<file path="config.mk">
export PLATFORM = asap7
export DESIGN_NAME = arith_op_sequencer
export DESIGN_NICKNAME = d
export VERILOG_FILES = /design/src/rtl/arith_op_sequencer_pkg.sv /design/src/rtl/arith_op_sequencer_watchdog.sv /design/src/rtl/arith_op_sequencer.sv
export SDC_FILE = /design/constraint.sdc
export NUM_CORES = 1
export LEC_CHECK = 0
export BUFFER_PORTS_ARGS = -buffer_cell BUFx4_ASAP7_75t_R
export CORE_MARGIN = 1
export CORE_UTILIZATION = 45
export CORNER = TC
export CTS_BUF_LIST = BUFx8_ASAP7_75t_R
export DETAILED_ROUTE_END_ITERATION = 7
export PLACE_DENSITY_LB_ADDON = 0.15
export SLEW_MARGIN = 20
export SYNTH_ARGS = -nofsm -noshare
export SYNTH_HDL_FRONTEND = slang
export SYNTH_SLANG_ARGS = --single-unit
</file>
<file path="constraint.sdc">
# times in ps, capacitances in fF
create_clock -name clk -period 638 [get_ports clk]
set_clock_uncertainty 15 [all_clocks]
set_input_delay 95.7 -clock clk [delete_from_list [all_inputs] [get_ports clk]]
set_output_delay 95.7 -clock clk [all_outputs]
set_load 2 [all_outputs]
</file>
<file path="src/rtl/arith_op_sequencer_pkg.sv">
// Shared op codes, sequencer states and op classification helpers
// for the arithmetic instruction sequencer.
package arith_op_sequencer_pkg;

    localparam logic [2:0] OP_NULL  = 3'd0;
    localparam logic [2:0] OP_ADD   = 3'd1;
    localparam logic [2:0] OP_SUB   = 3'd2;
    localparam logic [2:0] OP_MUL   = 3'd3;
    localparam logic [2:0] OP_DIV   = 3'd4;
    localparam logic [2:0] OP_AND   = 3'd5;
    localparam logic [2:0] OP_LEFT4 = 3'd6;
    localparam logic [2:0] OP_LEFT3 = 3'd7;

    typedef enum logic [2:0] {
        SEQ_IDLE  = 3'd0,
        SEQ_FETCH = 3'd1,
        SEQ_LOAD  = 3'd2,
        SEQ_START = 3'd3,
        SEQ_WAIT  = 3'd4,
        SEQ_STORE = 3'd5,
        SEQ_DONE  = 3'd6
    } seq_state_t;

    function automatic logic op_needs_operand(input logic [2:0] op);
        return (op == OP_ADD) || (op == OP_SUB) || (op == OP_MUL) ||
               (op == OP_DIV) || (op == OP_AND);
    endfunction

    function automatic logic op_is_shift(input logic [2:0] op);
        return (op == OP_LEFT4) || (op == OP_LEFT3);
    endfunction

endpackage

</file>
<file path="src/rtl/arith_op_sequencer_watchdog.sv">
// Cycle counter that flags expiry once TIMEOUT wait cycles elapse
// without the controller finishing.
module seq_watchdog #(
    parameter int unsigned TIMEOUT = 255
) (
    input  logic clk,
    input  logic reset,
    input  logic clear,
    input  logic enable,
    output logic expired
);
    import arith_op_sequencer_pkg::*;

    localparam logic [15:0] LIMIT = 16'(TIMEOUT);

    logic [15:0] count;

    assign expired = (count == LIMIT);

    always_ff @(posedge clk or posedge reset) begin
        if (reset) begin
            count <= '0;
        end else if (clear) begin
            count <= '0;
        end else if (enable && !expired) begin
            count <= count + 16'd1;
        end
    end

endmodule

</file>
<file path="src/rtl/arith_op_sequencer.sv">
// Issues one arithmetic instruction at a time: operand fetch, start,
// watchdog-guarded wait, optional write-back of reg C, done pulse.
module arith_op_sequencer
    import arith_op_sequencer_pkg::*;
#(
    parameter int unsigned ADDR_W  = 12,
    parameter int unsigned DATA_W  = 31,
    parameter int unsigned TIMEOUT = 255
) (
    input  logic              clk,
    input  logic              reset,
    input  logic              instr_valid,
    output logic              instr_ready,
    input  logic [2:0]        instr_op,
    input  logic [ADDR_W-1:0] instr_addr,
    input  logic              instr_store,
    output logic [ADDR_W-1:0] mem_addr,
    output logic              mem_rd_req,
    output logic              mem_wr_req,
    input  logic              mem_ack,
    input  logic [DATA_W-1:0] mem_rdata,
    output logic [DATA_W-1:0] mem_wdata,
    input  logic [DATA_W-1:0] reg_c,
    output logic [DATA_W-1:0] operand,
    output logic              do_read_mem,
    output logic              mem_read_sign,
    output logic              arith_start,
    output logic [2:0]        arith_operation,
    input  logic              arith_finish,
    output logic              busy,
    output logic              done,
    output logic              error
);

    seq_state_t state;
    seq_state_t nxt;
    logic [2:0] op_q;
    logic       store_q;
    logic       accept;
    logic       expired;
    logic       abort;
    logic [2:0] op_cur;

    assign accept        = instr_valid & instr_ready;
    assign mem_read_sign = operand[DATA_W-1];
    // A shift op enters START straight from IDLE, before op_q is loaded.
    assign op_cur        = (state == SEQ_IDLE) ? instr_op : op_q;

    seq_watchdog #(
        .TIMEOUT (TIMEOUT)
    ) u_watchdog (
        .clk     (clk),
        .reset   (reset),
        .clear   (state == SEQ_START),
        .enable  (state == SEQ_WAIT),
        .expired (expired)
    );

    always_comb begin
        nxt   = state;
        abort = 1'b0;
        unique case (state)
            SEQ_IDLE: begin
                if (accept) begin
                    if (op_needs_operand(instr_op)) begin
                        nxt = SEQ_FETCH;
                    end else if (op_is_shift(instr_op)) begin
                        nxt = SEQ_START;
                    end else begin
                        nxt = SEQ_DONE;
                    end
                end
            end
            SEQ_FETCH: if (mem_ack) nxt = SEQ_LOAD;
            SEQ_LOAD:  nxt = SEQ_START;
            SEQ_START: nxt = SEQ_WAIT;
            SEQ_WAIT: begin
                // finish takes priority over a same-cycle expiry
                if (arith_finish) begin
                    nxt = store_q ? SEQ_STORE : SEQ_DONE;
                end else if (expired) begin
                    nxt   = SEQ_DONE;
                    abort = 1'b1;
                end
            end
            SEQ_STORE: if (mem_ack) nxt = SEQ_DONE;
            SEQ_DONE:  nxt = SEQ_IDLE;
            default:   nxt = SEQ_IDLE;
        endcase
    end

    always_ff @(posedge clk or posedge reset) begin
        if (reset) begin
            state           <= SEQ_IDLE;
            op_q            <= OP_NULL;
            store_q         <= 1'b0;
            instr_ready     <= 1'b1;
            busy            <= 1'b0;
            mem_rd_req      <= 1'b0;
            mem_wr_req      <= 1'b0;
            do_read_mem     <= 1'b0;
            arith_start     <= 1'b0;
            done            <= 1'b0;
            error           <= 1'b0;
            arith_operation <= OP_NULL;
            mem_addr        <= '0;
            operand         <= '0;
            mem_wdata       <= '0;
        end else begin
            state       <= nxt;
            instr_ready <= (nxt == SEQ_IDLE);
            busy        <= (nxt != SEQ_IDLE);
            mem_rd_req  <= (nxt == SEQ_FETCH);
            mem_wr_req  <= (nxt == SEQ_STORE);
            do_read_mem <= (nxt == SEQ_LOAD);
            arith_start <= (nxt == SEQ_START);
            done        <= (nxt == SEQ_DONE);
            if (nxt == SEQ_START || nxt == SEQ_WAIT) begin
                arith_operation <= op_cur;
            end else begin
                arith_operation <= OP_NULL;
            end
            if (accept) begin
                op_q     <= instr_op;
                store_q  <= instr_store;
                mem_addr <= instr_addr;
                error    <= 1'b0;
            end
            if (state == SEQ_FETCH && mem_ack) begin
                operand <= mem_rdata;
            end
            if (state == SEQ_WAIT && arith_finish) begin
                mem_wdata <= reg_c;
            end
            if (abort) begin
                error <= 1'b1;
            end
        end
    end

endmodule

</file>
Word-level counts from Yosys, hierarchy flattened
Index checks and enable logic that the tools add are counted.
{"block": "totals", "elab_cells": 70, "reg_bits": 108, "input_bits": 83, "output_inout_bits": 86}
{"block": "classes", "n_addsub": 1, "bitwise": 1, "eq_ne": 19, "n_reduce_logical": 15, "muxes": 18}
{"cell": "$mux W16", "count": 2}
{"cell": "$eq A3 B3 Y1 const B", "count": 9}
{"cell": "$mux W3", "count": 9}
{"cell": "$eq A3 B2 Y1 const B", "count": 6}
{"cell": "$pmux W3 S6", "count": 1}
{"cell": "$add A16 B1 Y16 const B", "count": 1}
{"cell": "$eq A16 B8 Y1 const B", "count": 1}
{"cell": "$eq A3 B1 Y1 const B", "count": 3}
{"cell": "$logic_not A3 Y1", "count": 2}
{"cell": "$logic_or A1 B1 Y1", "count": 6}
{"cell": "$mux W1", "count": 5}
{"cell": "$reduce_bool A2 Y1", "count": 2}
{"cell": "$logic_and A1 B1 Y1", "count": 3}
{"cell": "$reduce_bool A3 Y1", "count": 1}
{"cell": "$mux W2", "count": 1}
{"cell": "$and A1 B1 Y1", "count": 1}
{"cell": "$logic_not A1 Y1", "count": 1}

Longest topological paths before layout
{"block": "logic_depth", "ltp_word": 11, "depth_mapped": 8, "depth_no_buf": 5}

Cells and area by module
A second synthesis with hierarchy kept.
{"block": "unflattened", "hier_cells": 495, "hier_area_um2": 72.740}
{"module": "arith_op_sequencer", "cells_each": 411, "seq_area_each_um2": 34.875, "instances": 1, "area_per_inst_um2": 60.347}
{"module": "seq_watchdog", "cells_each": 84, "seq_area_each_um2": 6.065, "instances": 1, "area_per_inst_um2": 12.393}

Worst setup path after synthesis
Ideal clock, no wire load.
{"block": "synth_path", "path_type": "reg-to-reg", "startpoint": "register u_watchdog.count[2]", "endpoint": "register u_watchdog.count[10]", "n_path_buf": 1, "stages_incl_launch_ff": 7, "period_less_slack_ps": 315.5, "t_arrival_ps": 281.8, "setup_time_ps": 18.8, "setup_slack_ps": 322.5, "required_time_ps": 604.2, "path_cell_list": "DFFASRHQNx1 OR5x1 BUFx6f OR2x6 OR4x2 XOR2x2 AND2x2"}
{"block": "synth_between", "elab_chain_cells": 4, "word_cells_on_any_way": 7, "classes_between": "add/sub (1); eq/ne (1); mux (2); reduce/logical (3)"}
{"element": "start: declaration", "line": "arith_op_sequencer_watchdog.sv:16", "text": "logic [15:0] count;"}
{"element": "start signal: assignment", "line": "arith_op_sequencer_watchdog.sv:26", "text": "count <= count + 16'd1;"}
{"element": "branches (longest 4 deep; another with $add A16 B1 Y16)"}
Parallel ways; which one is timed is not known. The select of a mux whose other input is x is not followed.
A chain may end at the register's enable or synchronous reset.

Worst setup path after layout
{"block": "layout_path", "startpoint": "register state[0]", "endpoint": "register mem_wdata[20]"}
{"block": "layout_between", "elab_chain_cells": 2}
{"element": "start: declaration", "line": "arith_op_sequencer.sv:35", "text": "seq_state_t state;"}
{"element": "start signal: assignment", "line": "arith_op_sequencer.sv:110", "text": "state <= nxt;"}
{"element": "$eq A3 B3 Y1", "line": "arith_op_sequencer.sv:132", "text": "if (state == SEQ_WAIT && arith_finish) begin"}
{"element": "$logic_and A1 B1 Y1", "line": "arith_op_sequencer.sv:132"}
{"element": "end signal: assignment", "line": "arith_op_sequencer.sv:133", "text": "mem_wdata <= reg_c;"}
{"element": "end: declaration", "line": "arith_op_sequencer.sv:22", "text": "output logic [DATA_W-1:0] mem_wdata,"}
Every way passes these cells.

==> impl_metrics.ini <==
[outcome]
status = completed

[drt]
drc_errors = 0
routed-wl-m4_um = 144
ant_nets = 0
route.final.wire_length_um = 1560
viasPerCell = 6.20
first_pass_iters = 3
wirelength_m2_um = 589
avgRoutedWirePerCell_um = 1.78
vias = 5408
wl_m3_um = 711
drtIter0Drc = 164

[logic_synthesis]
async_flop_share_pct = 100
synthCells = 511
seq_area_frac_synth_pct = 55.0
synthFlopType = DFFASRHQNx1
synth-seq-cells = 108
synthesis.area_um2 = 74.4
ys_warn_count = 1
avgSynthCellArea_um2 = 0.146
ys_types = 29

[power_and_ir_drop]
peakVddDrop_mv = 3.14
p_leak_nw = 71.6
power_density_mw_per_mm2 = 9910

[global_routing]
grt_max_degree = 75
grt_pass1_vias = 5119
gr-total-overflow = 0
grt_pass1_wl_um = 2540
grtUsageTotal_pct = 8.68

[timing]
fin_crit_sh_pct = 62.5
max_clock_freq_mhz = 2510
tightest_slew_ps = 230
rsz0062_at_grt = no
setup_viol = 0
hold_viol_final = 0
fin_crit_ps = 399
setup_tns_ps = 0
relSlewSlack_pct = 28.0
drv_slew = 0

[die]
start_util_pct = 45.8
die-width_um = 14.9
die_h_um = 14.9
die-area_um2 = 221
rows = 47
ios = 169
core_area_um2 = 162

[placed_design]
place_hpwl_um = 1170
placedCellCount = 856
portBuffers = 168
place_congestion = 0.585

[finish]
area_delta_synth_final_pct = 33.7
fillers = 889
drive_gt1_share_pct = 39.1
fin_nets = 856
final_cell_mix = BUFx4 (168), DFFASRHQNx1 (108), TIEHIx1 (108)
fin_cells = 872
diodes = 0
final_common_cell = BUFx4

[critical_path]
criticalPathCategory = register to register
r2r-end = mem_wdata[20]$_DFFE_PP0P_
crit_buf_inv = 2
path_cells = INVx1, OR3x1, OR2x2, BUFx3, NAND2x1, OA21x2
r2r_start = state[0]$_DFF_PP0_
path_depth = 6
cp-endpoint = mem_wdata[20]$_DFFE_PP0P_
crit_path_max_fanout = 62
critPathLaunchType = register
rr_worst_depth = 6
cp-end-kind = register
arrival_ps = 421
critPathMaxStageDelay_ps = 84
cp-startpoint = state[0]$_DFF_PP0_
r2r_setup_slack_ps = 239
cp_slowest_cell = DFFASRHQNx1
crit_required_ps = 661
path_delay_family = simple AND/OR/NAND/NOR gates

[cts]
cts-htree-levels = 3
cts_setup_buffers = 0
post_cts_resized = 0
clk_latency_ps = 56
cts_buffers = 9
cts_tree = done
cts.reportedPaths.clkPinSlew_ps = 21
clock_sinks = 108
clockBufferDepth = 2
hold_buffers = 0
cts_root_buffer = BUFx8

[hold_path]
min-delay-start = instr_addr[8]
min_path_type = primary input to register

[run]
timing.max_cap.violations = 0
worst min-delay path by stage:
| stage | to | slack [ps] | cells after the start |
|---|---|---|---|
| after floorplan | mem_wdata[0]$_DFFE_PP0P_ | 54 | 2 |
| after global routing | operand[11]$_DFFE_PP0P_ | 50 | 2 |
| after global placement | mem_wdata[22]$_DFFE_PP0P_ | 55 | 2 |
| final | mem_addr[8]$_DFFE_PP0P_ | 53 | 2 |
| after detailed placement | error$_DFFE_PP0P_ | 55 | 2 |
| after CTS | operand[11]$_DFFE_PP0P_ | 52 | 2 |
where the power goes:
| group | switching, mW | internal, mW |
|---|---|---|
| logic | 0.219 | 0.281 |
| registers | 0.0426 | 0.312 |
| clock network | 0.0684 | 0.0624 |
| total | 0.330 | 0.656 |
routing by layer:
metal / vias to the layer above / share of wire [%] / GRT usage, %
M6: 0 / 0 / 0
M5: 2 / 7.1 / 4.42
M3: 364 / 46 / 15.8
M1: 2046 / - / -
M7: - / 0 / 0
M2: 2890 / 38 / 20.3
M4: 106 / 9.3 / 2.47
layout make-up:
class                           count  area, um^2  area share (%)
Inverter                          103        4.53            4.56
Clock buffer                       11        1.92            1.93
Tie cell                          108        4.72            4.75
Timing Repair Buffer              172        17.5            17.6
Multi-Input combinational cell    271        26.7            26.8
Sequential cell                   108        40.9            41.1
Clock inverter                      5       0.423           0.425
Tap cell                           94        2.74            2.75
synth_stat cells, types with 3 or more instances:
| library cell | number | area share, % |
|---|---|---|
| OR2x2 | 4 | 0.47 |
| INVx1 | 103 | 6.1 |
| AND3x1 | 13 | 1.5 |
| AND4x1 | 5 | 0.69 |
| OR3x1 | 12 | 1.4 |
| OA211x2 | 6 | 0.94 |
| OR4x1 | 4 | 0.55 |
| AND2x2 | 10 | 1.2 |
| NOR2x1 | 11 | 1.3 |
| BUFx2 | 21 | 2.1 |
| NOR3x1 | 3 | 0.65 |
| BUFx3 | 6 | 0.71 |
| OA21x2 | 86 | 12 |
| OAI21x1 | 5 | 0.78 |
| DFFASRHQNx1 | 108 | 55 |
| NAND2x1 | 42 | 4.9 |
| XOR2x2 | 3 | 0.65 |
| AO21x1 | 54 | 6.3 |
registers in the layout (all words and copies together), names as in the netlist, 3 cells and up:
name              cells
arith_operation       3
mem_addr             12
mem_wdata            31
op_q                  3
operand              31
state                 3
u_watchdog.count     16
cells by family (layout without fill, tap and decap cells):
| kind of cell | Yosys count | after routing | synth area share, % |
|---|---|---|---|
| other | 1 | 108 | 0.0588 |
| flip-flops | 108 | 108 | 55.0 |
| buffers and inverters | 131 | 291 | 9.01 |
| XOR/XNOR | 4 | 4 | 0.862 |
| AND/OR/NAND/NOR | 109 | 109 | 13.6 |
| AO/OA/AOI/OAI | 158 | 158 | 21.5 |
stage by stage:
stage | cell area [um^2] | utilization (%) | setup slack, ps | total power, mW | hold WS (ps)
after global routing | 99.5 | 61.3 | 228 | 1.02 | 49.8
after global placement | 97.1 | 59.8 | 245 | 0.857 | 55.4
after floorplan | 79.1 | - | 116 | 0.699 | 54.0
final | 99.5 | 61.3 | 239 | 0.986 | 52.6
after CTS | 99.5 | 61.3 | 250 | 0.993 | 52.0
after detailed placement | 97.1 | 59.8 | 239 | 0.863 | 55.0
Power figures use the tool's default switching activity.
